This design was run with modified .lib files in place of the original ASAP7 PDK's. Gate delays, capacitances and power were changed (see the excerpt below), so these are not the results of the original ASAP7. The PDK's .lef, .gds and wire RC files are unchanged.

**config.mk**
```make
export PLATFORM = asap7
export DESIGN_NAME = macro_op_arbiter
export DESIGN_NICKNAME = d
export VERILOG_FILES = /design/src/rtl/macro_op_arbiter.sv
export SDC_FILE = /design/constraint.sdc
export NUM_CORES = 1
export LEC_CHECK = 0
export BUFFER_PORTS_ARGS = -buffer_cell BUFx2_ASAP7_75t_R
export CAP_MARGIN = 20
export CORE_MARGIN = 1
export CORE_UTILIZATION = 35
export CORNER = WC
export DETAILED_ROUTE_END_ITERATION = 16
export HOLD_SLACK_MARGIN = 12.0
export PLACE_DENSITY = 0.63
export SYNTH_ARGS = -nofsm -noshare
export SYNTH_HDL_FRONTEND = slang
export SYNTH_SLANG_ARGS = --single-unit
export WC_NLDM_LIB_FILES = /design/modified/asap7sc7p5t_AO_RVT_SS_nldm_211120.lib /design/modified/asap7sc7p5t_INVBUF_RVT_SS_nldm_220122.lib /design/modified/asap7sc7p5t_OA_RVT_SS_nldm_211120.lib /design/modified/asap7sc7p5t_SIMPLE_RVT_SS_nldm_211120.lib /design/modified/asap7sc7p5t_SEQ_RVT_SS_nldm_220123.lib
```
**constraint.sdc**
```tcl
# times in ps, capacitances in fF
create_clock -name clk -period 1610 [get_ports clk]
set_input_delay 161 -clock clk [delete_from_list [all_inputs] [get_ports clk]]
set_output_delay 161 -clock clk [all_outputs]
set_load 0.5 [all_outputs]
```
**src/rtl/macro_op_arbiter.sv**
```systemverilog
// macro_op_arbiter: round-robin arbiter that serialises macro operations
// (ZERO / LOAD / INCR / CMP) from NREQ requesters onto one shared register.
// A transaction walks IDLE -> GRANT -> EXEC -> RESP, so an ack always comes
// three cycles after the request is seen, and acks are at least four cycles apart.
// Optional feature: define MACRO_ARB_SATURATE_EN so that INCR saturates at
// all-ones instead of wrapping around to zero.
module macro_op_arbiter #(
  parameter int NREQ  = 4,
  parameter int WIDTH = 8
) (
  input  logic                  clk,
  input  logic                  rst,
  input  logic [NREQ-1:0]       req,
  input  logic [2*NREQ-1:0]     op,
  input  logic [WIDTH*NREQ-1:0] din,
  output logic [NREQ-1:0]       gnt,
  output logic [NREQ-1:0]       ack,
  output logic                  busy,
  output logic [WIDTH-1:0]      dout,
  output logic                  cmp_eq
);

  localparam int IDXW = (NREQ > 1) ? $clog2(NREQ) : 1;

  localparam logic [1:0] OP_ZERO = 2'd0;
  localparam logic [1:0] OP_LOAD = 2'd1;
  localparam logic [1:0] OP_INCR = 2'd2;
  localparam logic [1:0] OP_CMP  = 2'd3;

  typedef enum logic [1:0] {
    IDLE  = 2'd0,
    GRANT = 2'd1,
    EXEC  = 2'd2,
    RESP  = 2'd3
  } state_t;

  state_t           state_q;
  logic [IDXW-1:0]  ptr_q;
  logic [IDXW-1:0]  win_q;
  logic [1:0]       op_q;
  logic [WIDTH-1:0] opnd_q;
  logic [WIDTH-1:0] reg_q;
  logic             cmp_q;
  logic [NREQ-1:0]  gnt_q;
  logic [NREQ-1:0]  ack_q;

  logic [IDXW-1:0]  win_d;
  logic             found_d;
  logic [IDXW-1:0]  cand;
  logic [WIDTH-1:0] reg_d;
  logic             cmp_d;

  // Round-robin search starting at ptr_q and wrapping; the first active request wins.
  always_comb begin
    win_d   = '0;
    found_d = 1'b0;
    cand    = '0;
    for (int k = 0; k < NREQ; k++) begin
      cand = IDXW'((int'(ptr_q) + k) % NREQ);
      if (!found_d && req[cand]) begin
        found_d = 1'b1;
        win_d   = cand;
      end
    end
  end

  // Result of the latched operation; only committed to the register while in EXEC.
  always_comb begin
    reg_d = reg_q;
    cmp_d = cmp_q;
    case (op_q)
      OP_ZERO: reg_d = '0;
      OP_LOAD: reg_d = opnd_q;
      OP_INCR: begin
`ifdef MACRO_ARB_SATURATE_EN
        reg_d = (reg_q == {WIDTH{1'b1}}) ? reg_q : reg_q + WIDTH'(1);
`else
        reg_d = reg_q + WIDTH'(1);
`endif
      end
      OP_CMP:  cmp_d = (reg_q == opnd_q);
      default: reg_d = reg_q;
    endcase
  end

  // Transaction FSM; grant, ack, register and compare flag are all registered here.
  always_ff @(posedge clk or negedge rst) begin
    if (!rst) begin
      state_q <= IDLE;
      ptr_q   <= '0;
      win_q   <= '0;
      op_q    <= OP_ZERO;
      opnd_q  <= '0;
      reg_q   <= '0;
      cmp_q   <= 1'b0;
      gnt_q   <= '0;
      ack_q   <= '0;
    end else begin
      case (state_q)
        IDLE: begin
          ack_q <= '0;
          gnt_q <= '0;
          if (found_d) begin
            state_q <= GRANT;
            win_q   <= win_d;
            op_q    <= op[2*win_d +: 2];
            opnd_q  <= din[WIDTH*win_d +: WIDTH];
            gnt_q   <= NREQ'(1) << win_d;
          end
        end
        GRANT: begin
          state_q <= EXEC;
        end
        EXEC: begin
          reg_q   <= reg_d;
          cmp_q   <= cmp_d;
          ack_q   <= NREQ'(1) << win_q;
          state_q <= RESP;
        end
        RESP: begin
          ack_q   <= '0;
          gnt_q   <= '0;
          ptr_q   <= (win_q == IDXW'(NREQ - 1)) ? '0 : win_q + IDXW'(1);
          state_q <= IDLE;
        end
        default: begin
          state_q <= IDLE;
          gnt_q   <= '0;
          ack_q   <= '0;
        end
      endcase
    end
  end

  assign gnt    = gnt_q;
  assign ack    = ack_q;
  assign busy   = (state_q != IDLE);
  assign dout   = reg_q;
  assign cmp_eq = cmp_q;

endmodule

```
**asap7_excerpts/config.mk**
```make
# Excerpt of asap7/config.mk
# A value set with ?= is a default, which the design's own settings replace.
export DONT_USE_CELLS          = *x1p*_ASAP7* *xp*_ASAP7*
export DONT_USE_CELLS          += SDF* ICG*
export IO_PLACER_H             ?= M4
export IO_PLACER_V             ?= M5
export MIN_ROUTING_LAYER       ?= M2
export MIN_CLK_ROUTING_LAYER   ?= M4
export MAX_ROUTING_LAYER       ?= M7
```
**asap7_excerpts/tech.lef**
```lef
# Excerpt of asap7/lef/asap7_tech_1x_201209.lef
LAYER M1
  TYPE ROUTING ;
  DIRECTION VERTICAL ;
  PITCH 0.036 ;
  WIDTH 0.018 ;
END M1
LAYER M2
  TYPE ROUTING ;
  DIRECTION HORIZONTAL ;
  WIDTH 0.018 ;
  PITCH 0.045 0.036 ;
END M2
LAYER M3
  TYPE ROUTING ;
  DIRECTION VERTICAL ;
  PITCH 0.036 ;
  WIDTH 0.018 ;
END M3
LAYER M4
  TYPE ROUTING ;
  DIRECTION HORIZONTAL ;
  PITCH 0.048 ;
  WIDTH 0.024 ;
END M4
LAYER M5
  TYPE ROUTING ;
  DIRECTION VERTICAL ;
  PITCH 0.048 ;
  WIDTH 0.024 ;
END M5
LAYER M6
  TYPE ROUTING ;
  DIRECTION HORIZONTAL ;
  PITCH 0.064 ;
  WIDTH 0.032 ;
END M6
LAYER M7
  TYPE ROUTING ;
  DIRECTION VERTICAL ;
  PITCH 0.064 ;
  WIDTH 0.032 ;
  TYPE ROUTING ;
  DIRECTION VERTICAL ;
END M7
# Excerpt of asap7/lef/asap7sc7p5t_28_R_1x_220121a.lef
SITE asap7sc7p5t
  CLASS CORE ;
  SIZE 0.054 BY 0.270 ;
END asap7sc7p5t
```
**asap7_excerpts/setRC.tcl**
```tcl
# Excerpt of asap7/setRC.tcl
# Resistance in kohm and capacitance in fF, per um of wire. Final timing uses extracted values instead.
set_layer_rc -layer M2 -resistance 4.62311E-02 -capacitance 1.84542E-01
set_layer_rc -layer M3 -resistance 3.63251E-02 -capacitance 1.53955E-01
set_layer_rc -layer M4 -resistance 2.03083E-02 -capacitance 1.89434E-01
set_layer_rc -layer M5 -resistance 1.93005E-02 -capacitance 1.71593E-01
set_layer_rc -layer M6 -resistance 1.18619E-02 -capacitance 1.76146E-01
set_layer_rc -layer M7 -resistance 1.25311E-02 -capacitance 1.47030E-01
set_wire_rc -signal -resistance 3.23151E-02 -capacitance 1.73323E-01
set_wire_rc -clock -resistance 5.13971E-02 -capacitance 1.44549E-01
```
**asap7_excerpts/modified/cells.lib**
```liberty
/* modified .lib: these are not the original PDK's values */
/* An excerpt, not the whole library; the values are the modified ones that the flow read. Cells:
   for some kinds of gate, the type with the most instances after synthesis. Some cells of the worst
   setup path after layout are included. Delay tables are given for some arcs of that path, cut to
   the rows and columns near its slews and loads. Where several tables fit an arc's edges, the
   slowest sets its delay; tables that set no delay on this path are left out. The other tables are
   samples, cut to their first index points. Units and nominal conditions, the same in each file,
   are given once. Everything else is left out. */
/* /design/modified/asap7sc7p5t_AO_RVT_SS_nldm_211120.lib (modified) */
library (asap7sc7p5t_AO_RVT_SS_nldm_211120) {
  delay_model : table_lookup;
  capacitive_load_unit (1,ff);
  leakage_power_unit : "1pW";
  time_unit : "1ps";
  voltage_unit : "1V";
  nom_voltage : 0.63;
  lu_table_template (delay_template_7x7_x1) {
    variable_1 : input_net_transition;
    variable_2 : total_output_net_capacitance;
  }
  power_lut_template (power_template_7x7_x1) {
    variable_1 : input_transition_time;
    variable_2 : total_output_net_capacitance;
  }
  cell (AO211x2_ASAP7_75t_R) {
    area : 0.23328;
    pin (Y) {
      direction : output;
      function : "(A1 * A2) + (B) + (C)";
      timing () {
        related_pin : "A2";
        timing_sense : positive_unate;
        timing_type : combinational;
        cell_rise (delay_template_7x7_x1) {
          index_1 ("160, 320");
          index_2 ("1.44, 2.88");
          values ( \
            "81.5379, 88.9621", \
            "107.997, 116.059" \
          );
        }
      }
    }
    pin (A1) {
      direction : input;
      capacitance : 0.835109;
    }
    pin (A2) {
      direction : input;
      capacitance : 0.786038;
    }
    pin (B) {
      direction : input;
      capacitance : 0.760322;
    }
    pin (C) {
      direction : input;
      capacitance : 0.799652;
    }
  }
  cell (AO21x1_ASAP7_75t_R) {
    area : 0.08748;
    leakage_power () {
      value : 3047.54;
    }
    pin (Y) {
      direction : output;
      function : "(A1 * A2) + (B)";
      internal_power () {
        related_pin : "B";
        when : "(!A1 * !A2)";
        rise_power (power_template_7x7_x1) {
          index_1 ("5, 10, 20");
          index_2 ("0.72, 1.44, 2.88");
          values ( \
            "0.0883471, 0.0912453, 0.0934602", \
            "0.085788, 0.0887983, 0.0912225", \
            "0.0810828, 0.0837463, 0.0867623" \
          );
        }
      }
    }
    pin (A1) {
      direction : input;
      capacitance : 0.509361;
    }
    pin (A2) {
      direction : input;
      capacitance : 0.522969;
    }
    pin (B) {
      direction : input;
      capacitance : 0.52385;
    }
  }
  cell (AO22x1_ASAP7_75t_R) {
    area : 0.13122;
    pin (Y) {
      direction : output;
      function : "(A1 * A2) + (B1 * B2)";
      timing () {
        related_pin : "B2";
        timing_sense : positive_unate;
        timing_type : combinational;
        when : "(!A1 * A2 * B1)";
        cell_fall (delay_template_7x7_x1) {
          index_1 ("80, 160, 320");
          index_2 ("11.52, 23.04");
          values ( \
            "130.159, 193.253", \
            "146.858, 210.711", \
            "169.21, 233.424" \
          );
        }
      }
    }
    pin (A1) {
      direction : input;
      capacitance : 0.343941;
    }
    pin (A2) {
      direction : input;
      capacitance : 0.376872;
    }
    pin (B1) {
      direction : input;
      capacitance : 0.366112;
    }
    pin (B2) {
      direction : input;
      capacitance : 0.391427;
    }
  }
  cell (AO22x2_ASAP7_75t_R) {
    area : 0.1458;
    pin (Y) {
      direction : output;
      function : "(A1 * A2) + (B1 * B2)";
      timing () {
        related_pin : "A1";
        timing_sense : positive_unate;
        timing_type : combinational;
        when : "(A2 * !B1 * B2)";
        cell_rise (delay_template_7x7_x1) {
          index_1 ("10, 20, 40, 80");
          index_2 ("1.44, 2.88");
          values ( \
            "37.7946, 44.626", \
            "40.808, 47.6315", \
            "46.6477, 53.4958", \
            "56.4005, 63.3906" \
          );
        }
      }
    }
    pin (A1) {
      direction : input;
      capacitance : 0.466126;
    }
    pin (A2) {
      direction : input;
      capacitance : 0.51162;
    }
    pin (B1) {
      direction : input;
      capacitance : 0.499274;
    }
    pin (B2) {
      direction : input;
      capacitance : 0.538076;
    }
  }
}
/* /design/modified/asap7sc7p5t_INVBUF_RVT_SS_nldm_220122.lib (modified) */
library (asap7sc7p5t_INVBUF_RVT_SS_nldm_211120) {
  lu_table_template (delay_template_7x7_x1) {
    variable_1 : input_net_transition;
    variable_2 : total_output_net_capacitance;
  }
  cell (BUFx2_ASAP7_75t_R) {
    area : 0.0729;
    leakage_power () {
      value : 3338.04;
    }
    pin (Y) {
      direction : output;
      function : "A";
      timing () {
        related_pin : "A";
        timing_sense : positive_unate;
        timing_type : combinational;
        cell_rise (delay_template_7x7_x1) {
          index_1 ("5, 10, 20");
          index_2 ("1.44, 2.88");
          values ( \
            "35.1462, 42.7749", \
            "37.878, 45.5409", \
            "43.0517, 50.6454" \
          );
        }
      }
    }
    pin (A) {
      direction : input;
      capacitance : 0.653385;
    }
  }
  cell (INVx1_ASAP7_75t_R) {
    area : 0.04374;
    leakage_power () {
      value : 1626.46;
    }
    pin (Y) {
      direction : output;
      function : "!A";
      timing () {
        related_pin : "A";
        timing_sense : negative_unate;
        timing_type : combinational;
        cell_rise (delay_template_7x7_x1) {
          index_1 ("5, 10, 20");
          index_2 ("0.72, 1.44");
          values ( \
            "17.4874, 25.737", \
            "20.6017, 28.9082", \
            "26.7696, 35.2507" \
          );
        }
      }
    }
    pin (A) {
      direction : input;
      capacitance : 0.735033;
    }
  }
}
/* /design/modified/asap7sc7p5t_OA_RVT_SS_nldm_211120.lib (modified) */
library (asap7sc7p5t_OA_RVT_SS_nldm_211120) {
  lu_table_template (delay_template_7x7_x1) {
    variable_1 : input_net_transition;
    variable_2 : total_output_net_capacitance;
  }
  power_lut_template (power_template_7x7_x1) {
    variable_1 : input_transition_time;
    variable_2 : total_output_net_capacitance;
  }
  cell (OA211x2_ASAP7_75t_R) {
    area : 0.11664;
    leakage_power () {
      value : 2805.9;
    }
    pin (Y) {
      direction : output;
      function : "(A1 * B * C) + (A2 * B * C)";
      internal_power () {
        related_pin : "C";
        when : "(!A1 * A2 * B)";
        rise_power (power_template_7x7_x1) {
          index_1 ("5, 10, 20");
          index_2 ("1.44, 2.88");
          values ( \
            "0.161508, 0.165741", \
            "0.160749, 0.164994", \
            "0.159412, 0.163994" \
          );
        }
      }
    }
    pin (A1) {
      direction : input;
      capacitance : 0.524921;
    }
    pin (A2) {
      direction : input;
      capacitance : 0.558427;
    }
    pin (B) {
      direction : input;
      capacitance : 0.423333;
    }
    pin (C) {
      direction : input;
      capacitance : 0.435181;
    }
  }
  cell (OAI21x1_ASAP7_75t_R) {
    area : 0.11664;
    pin (Y) {
      direction : output;
      function : "(!A1 * !A2) + (!B)";
      timing () {
        related_pin : "A1";
        timing_sense : negative_unate;
        timing_type : combinational;
        cell_rise (delay_template_7x7_x1) {
          index_1 ("80, 160, 320");
          index_2 ("11.52, 23.04");
          values ( \
            "111.921, 187.638", \
            "139.576, 215", \
            "182.319, 269.869" \
          );
        }
      }
    }
    pin (A1) {
      direction : input;
      capacitance : 1.19276;
    }
    pin (A2) {
      direction : input;
      capacitance : 1.01427;
    }
    pin (B) {
      direction : input;
      capacitance : 1.35437;
    }
  }
}
/* /design/modified/asap7sc7p5t_SIMPLE_RVT_SS_nldm_211120.lib (modified) */
library (asap7sc7p5t_SIMPLE_RVT_SS_nldm_211120) {
  lu_table_template (delay_template_7x7_x1) {
    variable_1 : input_net_transition;
    variable_2 : total_output_net_capacitance;
  }
  cell (AND2x2_ASAP7_75t_R) {
    area : 0.08748;
    leakage_power () {
      value : 5081.53;
    }
    pin (Y) {
      direction : output;
      function : "(A * B)";
      timing () {
        related_pin : "A";
        timing_sense : positive_unate;
        timing_type : combinational;
        cell_rise (delay_template_7x7_x1) {
          index_1 ("5, 10, 20");
          index_2 ("1.44, 2.88, 5.76");
          values ( \
            "29.1815, 35.0328, 45.3385", \
            "30.6521, 36.5004, 46.8134", \
            "33.3536, 39.1837, 49.4935" \
          );
        }
      }
    }
    pin (A) {
      direction : input;
      capacitance : 0.447496;
    }
    pin (B) {
      direction : input;
      capacitance : 0.490388;
    }
  }
  cell (NAND2x1_ASAP7_75t_R) {
    area : 0.08748;
    leakage_power () {
      value : 1550.25;
    }
    pin (Y) {
      direction : output;
      function : "(!A) + (!B)";
      timing () {
        related_pin : "A";
        timing_sense : negative_unate;
        timing_type : combinational;
        cell_rise (delay_template_7x7_x1) {
          index_1 ("5, 10, 20");
          index_2 ("0.72, 1.44, 2.88");
          values ( \
            "27.1732, 35.7894, 52.6588", \
            "30.1579, 38.8481, 55.7876", \
            "36.58, 45.2174, 62.1574" \
          );
        }
      }
    }
    pin (A) {
      direction : input;
      capacitance : 1.23936;
    }
    pin (B) {
      direction : input;
      capacitance : 1.23875;
    }
  }
  cell (NOR2x1_ASAP7_75t_R) {
    area : 0.08748;
    leakage_power () {
      value : 1677.14;
    }
    pin (Y) {
      direction : output;
      function : "(!A * !B)";
      timing () {
        related_pin : "A";
        timing_sense : negative_unate;
        timing_type : combinational;
        cell_rise (delay_template_7x7_x1) {
          index_1 ("5, 10, 20");
          index_2 ("0.72, 1.44, 2.88");
          values ( \
            "14.7814, 19.7105, 29.4611", \
            "16.5114, 21.4771, 31.2678", \
            "19.5063, 24.5091, 34.3594" \
          );
        }
      }
    }
    pin (A) {
      direction : input;
      capacitance : 1.27868;
    }
    pin (B) {
      direction : input;
      capacitance : 1.29969;
    }
  }
  cell (OR3x1_ASAP7_75t_R) {
    area : 0.08748;
    leakage_power () {
      value : 2463.57;
    }
    pin (Y) {
      direction : output;
      function : "(A) + (B) + (C)";
      timing () {
        related_pin : "A";
        timing_sense : positive_unate;
        timing_type : combinational;
        cell_rise (delay_template_7x7_x1) {
          index_1 ("5, 10");
          index_2 ("0.72, 1.44, 2.88");
          values ( \
            "29.4537, 36.9154, 51.2135", \
            "32.1239, 39.6223, 53.9877" \
          );
        }
      }
    }
    pin (A) {
      direction : input;
      capacitance : 0.642539;
    }
    pin (B) {
      direction : input;
      capacitance : 0.597757;
    }
    pin (C) {
      direction : input;
      capacitance : 0.598366;
    }
  }
  cell (TIEHIx1_ASAP7_75t_R) {
    area : 0.04374;
    leakage_power () {
      value : 1.51222;
    }
    pin (H) {
      direction : output;
      function : "1";
    }
  }
  cell (XOR2x2_ASAP7_75t_R) {
    area : 0.16038;
    leakage_power () {
      value : 4871.46;
    }
    pin (Y) {
      direction : output;
      function : "(A * !B) + (!A * B)";
      timing () {
        related_pin : "A";
        timing_sense : positive_unate;
        timing_type : combinational;
        when : "!B";
        cell_rise (delay_template_7x7_x1) {
          index_1 ("5, 10, 20");
          index_2 ("1.44, 2.88");
          values ( \
            "42.4395, 50.2838", \
            "44.3109, 52.1384", \
            "47.5345, 55.3618" \
          );
        }
      }
    }
    pin (A) {
      direction : input;
      capacitance : 1.12685;
    }
    pin (B) {
      direction : input;
      capacitance : 1.19854;
    }
  }
}
/* /design/modified/asap7sc7p5t_SEQ_RVT_SS_nldm_220123.lib (modified) */
library (asap7sc7p5t_SEQ_RVT_SS_nldm_220123) {
  lu_table_template (delay_template_7x7) {
    variable_1 : input_net_transition;
    variable_2 : total_output_net_capacitance;
  }
  power_lut_template (passive_power_template_7x1) {
    variable_1 : input_transition_time;
  }
  cell (DFFASRHQNx1_ASAP7_75t_R) {
    area : 0.37908;
    leakage_power () {
      value : 7207.9;
    }
    pin (QN) {
      direction : output;
      function : "IQN";
      timing () {
        related_pin : "CLK";
        timing_sense : non_unate;
        timing_type : rising_edge;
        cell_fall (delay_template_7x7) {
          index_1 ("40, 80, 160");
          index_2 ("1.44, 2.88, 5.76");
          values ( \
            "169.542, 193.136, 227.217", \
            "187.889, 211.484, 245.6", \
            "213.893, 237.48, 271.601" \
          );
        }
      }
    }
    pin (CLK) {
      direction : input;
      capacitance : 0.47738;
      internal_power () {
        when : "(!D * !RESETN * !SETN * !QN)";
        rise_power (passive_power_template_7x1) {
          index_1 ("5, 10, 20");
          values ( \
            "0.216513, 0.21491, 0.21237" \
          );
        }
      }
    }
    pin (D) {
      direction : input;
      capacitance : 0.580592;
    }
    pin (RESETN) {
      direction : input;
      capacitance : 0.774428;
    }
    pin (SETN) {
      direction : input;
      capacitance : 1.12905;
    }
    ff (IQN,IQNN) {
      clear : "!SETN";
      clocked_on : "CLK";
      next_state : "!D";
      preset : "!RESETN";
    }
  }
}
```
The following results are with the modified .lib, not the original.
Word-level counts from Yosys, hierarchy flattened
Index checks and enable logic that the tools add are counted.
- register bits after elaboration: 33
- bits of input ports: 46
- output and inout bits: 18
- logic and storage cells: 70
- shifts and indexed selects: 4
- $lt $le $gt $ge: 4
- muxes and demuxes: 23
- equality and inequality tests: 9
- reduce and logical (&&, ||, !) cells: 16
- add/sub/neg operators: 5
- operator list (cell ; number):
    variable part select 32 x 6 -> 8 bit ; 1
    one-hot mux 8 bit (3 select lines) ; 1
    one-hot mux 4 bit (2 select lines) ; 2
    less-than comparator 2 x 3 -> 1 bit (second input constant) ; 4
    two-way mux 2 bit ; 6
    equality test 2 bit (second input constant) ; 5
    adder 8 x 1 -> 8 bit (second input constant) ; 1
    binary-select mux 1 bit (select 2 bit) ; 4
    equality test 8 bit ; 1
    two-way mux 1 bit ; 8
    one-hot mux 2 bit (4 select lines) ; 1
    variable part select 8 x 4 -> 2 bit ; 1
    << shifter 1 x 2 -> 4 bit (first input constant) ; 2
    AND reduction 2 bit ; 3
    nonzero test 2 bit ; 3
    adder 2 x 1 -> 2 bit (second input constant) ; 2
    adder 2 bit (second input constant) ; 2
    equality test 2 x 1 -> 1 bit (second input constant) ; 2
    zero test 2 bit ; 2
    two-way mux 4 bit ; 1
    logical AND 1 bit ; 3
    zero test 1 bit ; 3
    nonzero test 3 bit ; 1
    inequality test 2 bit (second input constant) ; 1
    OR reduction 2 bit ; 1

Depth between registers and ports, before layout
- word-level depth: 15
- depth in mapped cells: 7
- gate-level depth less buffers: 5

Worst setup path after synthesis
No wires, ideal clock.
- path kind: flip-flop to flip-flop
- from: reg reg_q[1] (netlist: dout[1])
- to: reg reg_q[7] (netlist: dout[7])
- setup time: 21.2 ps
- buffers on the path: 0
- arrival time: 575.1 ps
- required time: 1588.8 ps
- cell stages (with the launch flop): 6
- clock period less this slack: 596.3 ps
- setup slack: 1013.7 ps
- path through: DFFASRHQNx1 -> OR4x2 -> OR3x1 -> OA21x2 -> OR2x2 -> AO22x2
- cells in the longest elaborated chain, start to end: 2
- ends and longest elaborated chain (item ; RTL line ; RTL):
    start, declared ; 42 ; logic [WIDTH-1:0] reg_q;
    start signal, assigned ; 115 ; reg_q <= reg_d;
    adder 8 x 1 -> 8 bit ; 78 ; reg_d = reg_q + WIDTH'(1);
    one-hot mux 8 bit (3 select lines) ; 71 ; case (op_q)
No other way between the ends.
A chain may end at the register's enable or synchronous reset.

Final worst setup path
- from: reg ptr_q[0]
- to: reg opnd_q[1]
- cells in the longest elaborated chain, start to end: 13
- elaborated cells between the ends (all ways): 27
- classes of those cells: 3 x add/sub; 1 x shift; 16 x mux; 7 x reduce/logical
- ends and longest elaborated chain (item ; RTL line ; RTL):
    start, declared ; 38 ; logic [IDXW-1:0] ptr_q;
    start signal, assigned ; 123 ; ptr_q <= (win_q == IDXW'(NREQ - 1)) ? '0 : win_q + IDXW'(1);
    parallel branches: the longest is 13 deep, another holds adder 2 x 1 -> 2 bit ; n/a ;
    end signal, assigned ; 107 ; opnd_q <= din[WIDTH*win_d +: WIDTH];
    end, declared ; 41 ; logic [WIDTH-1:0] opnd_q;
Parallel ways; which one is timed is not known. The select of a mux whose other input is x is not followed.

The excerpt's cells in the synthesized netlist
- instances and area (cell ; number ; total area (µm²)):
    INVx1 ; 36 ; 1.575
    DFFASRHQNx1 ; 33 ; 12.510
    OA211x2 ; 21 ; 2.449
    AO21x1 ; 20 ; 1.750
    BUFx2 ; 13 ; 0.948
    AO211x2 ; 10 ; 2.333
    AO22x2 ; 10 ; 1.458
    AO22x1 ; 8 ; 1.050
    AND2x2 ; 6 ; 0.525
    NOR2x1 ; 6 ; 0.525
    XOR2x2 ; 5 ; 0.802
    OR3x1 ; 4 ; 0.350
    OAI21x1 ; 3 ; 0.350
    NAND2x1 ; 2 ; 0.175
    TIEHIx1 ; 1 ; 0.044
    other types (18) ; 66 ; 7.684
    all cells ; 244 ; 34.525

Slew, load and delay along the final worst setup path
With extracted wires. A load is pins plus wire; the timer also models wire resistance, so a delay can differ from the table's value at that load.
- path kind: flip-flop to flip-flop
- launch clock arrival: 123.0 ps
- arc by arc (cell ; pins ; transitions ; input wire delay (ps) ; input slew (ps) ; output load (fF) ; cell delay (ps) ; arrival at the output (ps)):
    DFFASRHQNx1 ; CLK->QN ; rise->fall ; 0.0 ; 76.9 ; 4.35 ; 227.1 ; 350.0
    AO22x1 ; B2->Y ; fall->fall ; 0.8 ; 128.0 ; 14.49 ; 155.1 ; 506.0
    OAI21x1 ; A1->Y ; fall->rise ; 0.8 ; 185.2 ; 16.13 ; 175.6 ; 682.4
    AO211x2 ; A2->Y ; rise->rise ; 4.2 ; 278.1 ; 0.64 ; 96.7 ; 783.2
    AO22x2 ; A1->Y ; rise->rise ; 0.1 ; 24.4 ; 0.62 ; 38.2 ; 821.5
- arrival time: 821.6 ps
- required time: 1692.3 ps
- setup slack: 870.7 ps

The following results are with the modified .lib, not the original.
==> impl_metrics.yaml <==
clocking:
  clk_latency_ps: 123
  cts_root_buffer: "BUFx2"
  postCtsSetupBuffers: 0
  cts_buffer_depth: 2
  ctsResizeCount: 0
  clk_pin_slew_ps: 77
  htree_levels: 2
  ctsHoldBuffers: 0
  clock_sink_count: 33
  cts-buffers-inserted: 5
  tritoncts: "done"
sta:
  max_freq_ghz: 1.35
  finClkSkew_ps: 15.6
  fin_tns_setup_ps: 0
  maxSlewViolCount: 0
  rsz0062_at_grt: "no"
  worstMarginPinSlew_ps: 278
  period_needed_ps: 739
  relSlewSlack_pct: 13.1
  fin_crit_sh_pct: 45.9
  hold_viol: 0
  setup_viol: 0
finish:
  fillers: 501
  antenna_cells: 0
  multi_input_area_um2: 18.7
  drive_above_1_share_pct: 44.7
  nets: 376
  stdcell_count: 403
  syn_to_final_growth_pct: 21.0
  fin_util_pct: 43.5
  regArea_um2: 12.5
yosys:
  synth_common_cells: "INVx1 (36), DFFASRHQNx1 (33), OA211x2 (21)"
  yosysWarningCount: 1
  netlist_top_cells_area: "DFFASRHQNx1 (36%), OA211x2 (7.1%), AO211x2 (6.8%)"
  async_reset_ff_share_pct: 100
  yosysTopAreaCellShare_pct: 36.2
  synth.distinct_cells: 33
  synth-main-ff-cell: "DFFASRHQNx1"
  yosysTopAreaCell: "DFFASRHQNx1"
  synth_most_common_cell: "INVx1"
  syn_inst: 244
  ys_ff_latch: 33
  yosysSeqAreaShare_pct: 36.2
  syn_area_um2: 34.5
  avgSynthCellArea_um2: 0.141
run:
  cap_violations: 0
placed_design:
  gp_congestion: 0.565
  place_inst: 395
  port_buffers: 63
  place_hpwl_um: 549
detailed_routing:
  drt_iter0_drc: 65
  wl_per_cell_um: 1.72
  drc: 0
  vias: 2654
  avgViaCountPerCell: 6.59
  drt_wl_total_um: 692
  antenna_left: 0
  dr.pass1.iters: 4
grt:
  first_global_vias: 2448
  grtUsageTotal_pct: 6.01
  grt_pass1_wl_mm: 1.12
  grt-ovfl-total: 0
  grt_max_degree: 23
floorplan:
  die-area_um2: 142
  die_x_um: 11.9
  start_util_pct: 35.9
  die_h_um: 11.9
  num_rows: 36
  pin_count: 64
  core_um2: 96.1
critical_path:
  cp.arrival_ps: 822
  path_class: "reg2reg"
  critical_path_peak_fanout: 22
  worstSetupStartpointType: "flop"
  r2r-start: "ptr_q[0]$_DFFE_PN0P_"
  end_kind: "flop"
  cp.required_ps: 1692
  cp-startpoint: "ptr_q[0]$_DFFE_PN0P_"
power_and_ir_drop:
  p_per_area_nw_per_um2: 3140
  peakVddDrop_mv: 0.647
  p_leak_uw: 0.648
worst_hold_path:
  hold_path.class: "in2async"
run_status:
  run_status: "finished, final reports clean"
## stage by stage
| step | power, µW | hold slack (ps) | instance area (µm²) | worst slack (ps) |
|---|---|---|---|---|
| 4_1_cts | 132 | 15.9 | 41.8 | 874 |
| 3_3_place_gp | 122 | 173 | 41.2 | 859 |
| 3_5_place_dp | 123 | 174 | 41.2 | 844 |
| 5_1_grt | 137 | 13.2 | 41.8 | 842 |
| 2_1_floorplan | 112 | 114 | 35.9 | 1014 |
| 6_report | 131 | 15.7 | 41.8 | 871 |
## worst max-delay path, cell delays in order (launching register included)
cell	delay (ps)
DFFASRHQNx1	227
AO22x1	155
OAI21x1	176
AO211x2	97
AO22x2	38
## registers in the layout, indices dropped and copies added (netlist names)
| signal | flops |
|---|---|
| dout | 8 |
| opnd_q | 8 |
| ack | 4 |
| gnt | 4 |
| op_q | 2 |
| ptr_q | 2 |
| state_q | 2 |
| win_q | 2 |
| cmp_eq | 1 |
## path summary, 6_finish.rpt
path	endpoint	slack, ps	cells past startpoint
worst max-delay path	opnd_q[1]$_DFFE_PN0P_	871	4
worst min-delay path	ptr_q[1]$_DFFE_PN0P_	16	1
worst max register to register	opnd_q[1]$_DFFE_PN0P_	871	4
worst min register to register	ack[1]$_DFFE_PN0P_	168	2
max in group asynchronous	dout[5]$_DFFE_PN0P_	1362	2
min in group clk	op_q[1]$_DFFE_PN0P_	77	3
## per-layer routing
layer	track usage [%]	vias up	routed length, µm
M1	-	1034	-
M2	14.6	1429	296
M3	10.1	164	284
M4	3.08	27	80
M5	2.11	0	30
M6	0	0	0
M7	0	-	0
## cells by family (layout without fill, tap and decap cells)
logic type	count (synthesis)	after routing	synth area share (%)
simple gates	38	38	10.7
flops	33	33	36.2
other cells	1	33	0.127
buf+inv	56	111	9.50
xor+xnor	5	5	2.32
compound gates	111	111	41.1
## layout make-up
type / instances / area share (%)
Timing Repair Buffer: 66 / 11.5
Multi-Input combinational cell: 154 / 44.7
Clock inverter: 1 / 0.175
Tap cell: 72 / 5.03
Clock buffer: 7 / 1.22
Tie cell: 33 / 3.46
Sequential cell: 33 / 29.9
Inverter: 37 / 3.91
## report_power, final
| part | internal (µW) | total (µW) | switching [µW] |
|---|---|---|---|
| combinational | 40.4 | 76.4 | 35.5 |
| sequential | 33.0 | 45.6 | 12.5 |
| clock | 2.25 | 9.02 | 6.76 |
## cells in the final DEF, fill, tap and decap left out, drive strengths merged
cell       netlist  layout
DFFASRHQN       33      33
BUF             19      73
OA21            11      11
AO21            20      20
AO32             6       6
NAND2            3       3
AO221            5       5
AO22            18      18
AND5             1       1
AND4             3       3
OAI21            3       3
XOR2             5       5
OR4              4       4
OR2              3       3
OA31             1       1
AOI21           13      13
OR3              4       4
AND2             6       6
OA211           21      21
AO222            3       3
TIEHI            1      33
NOR3             2       2
AO211           10      10
INV             37      38
NOR2             6       6
AND3             6       6
(Power assumes the default switching activity.)
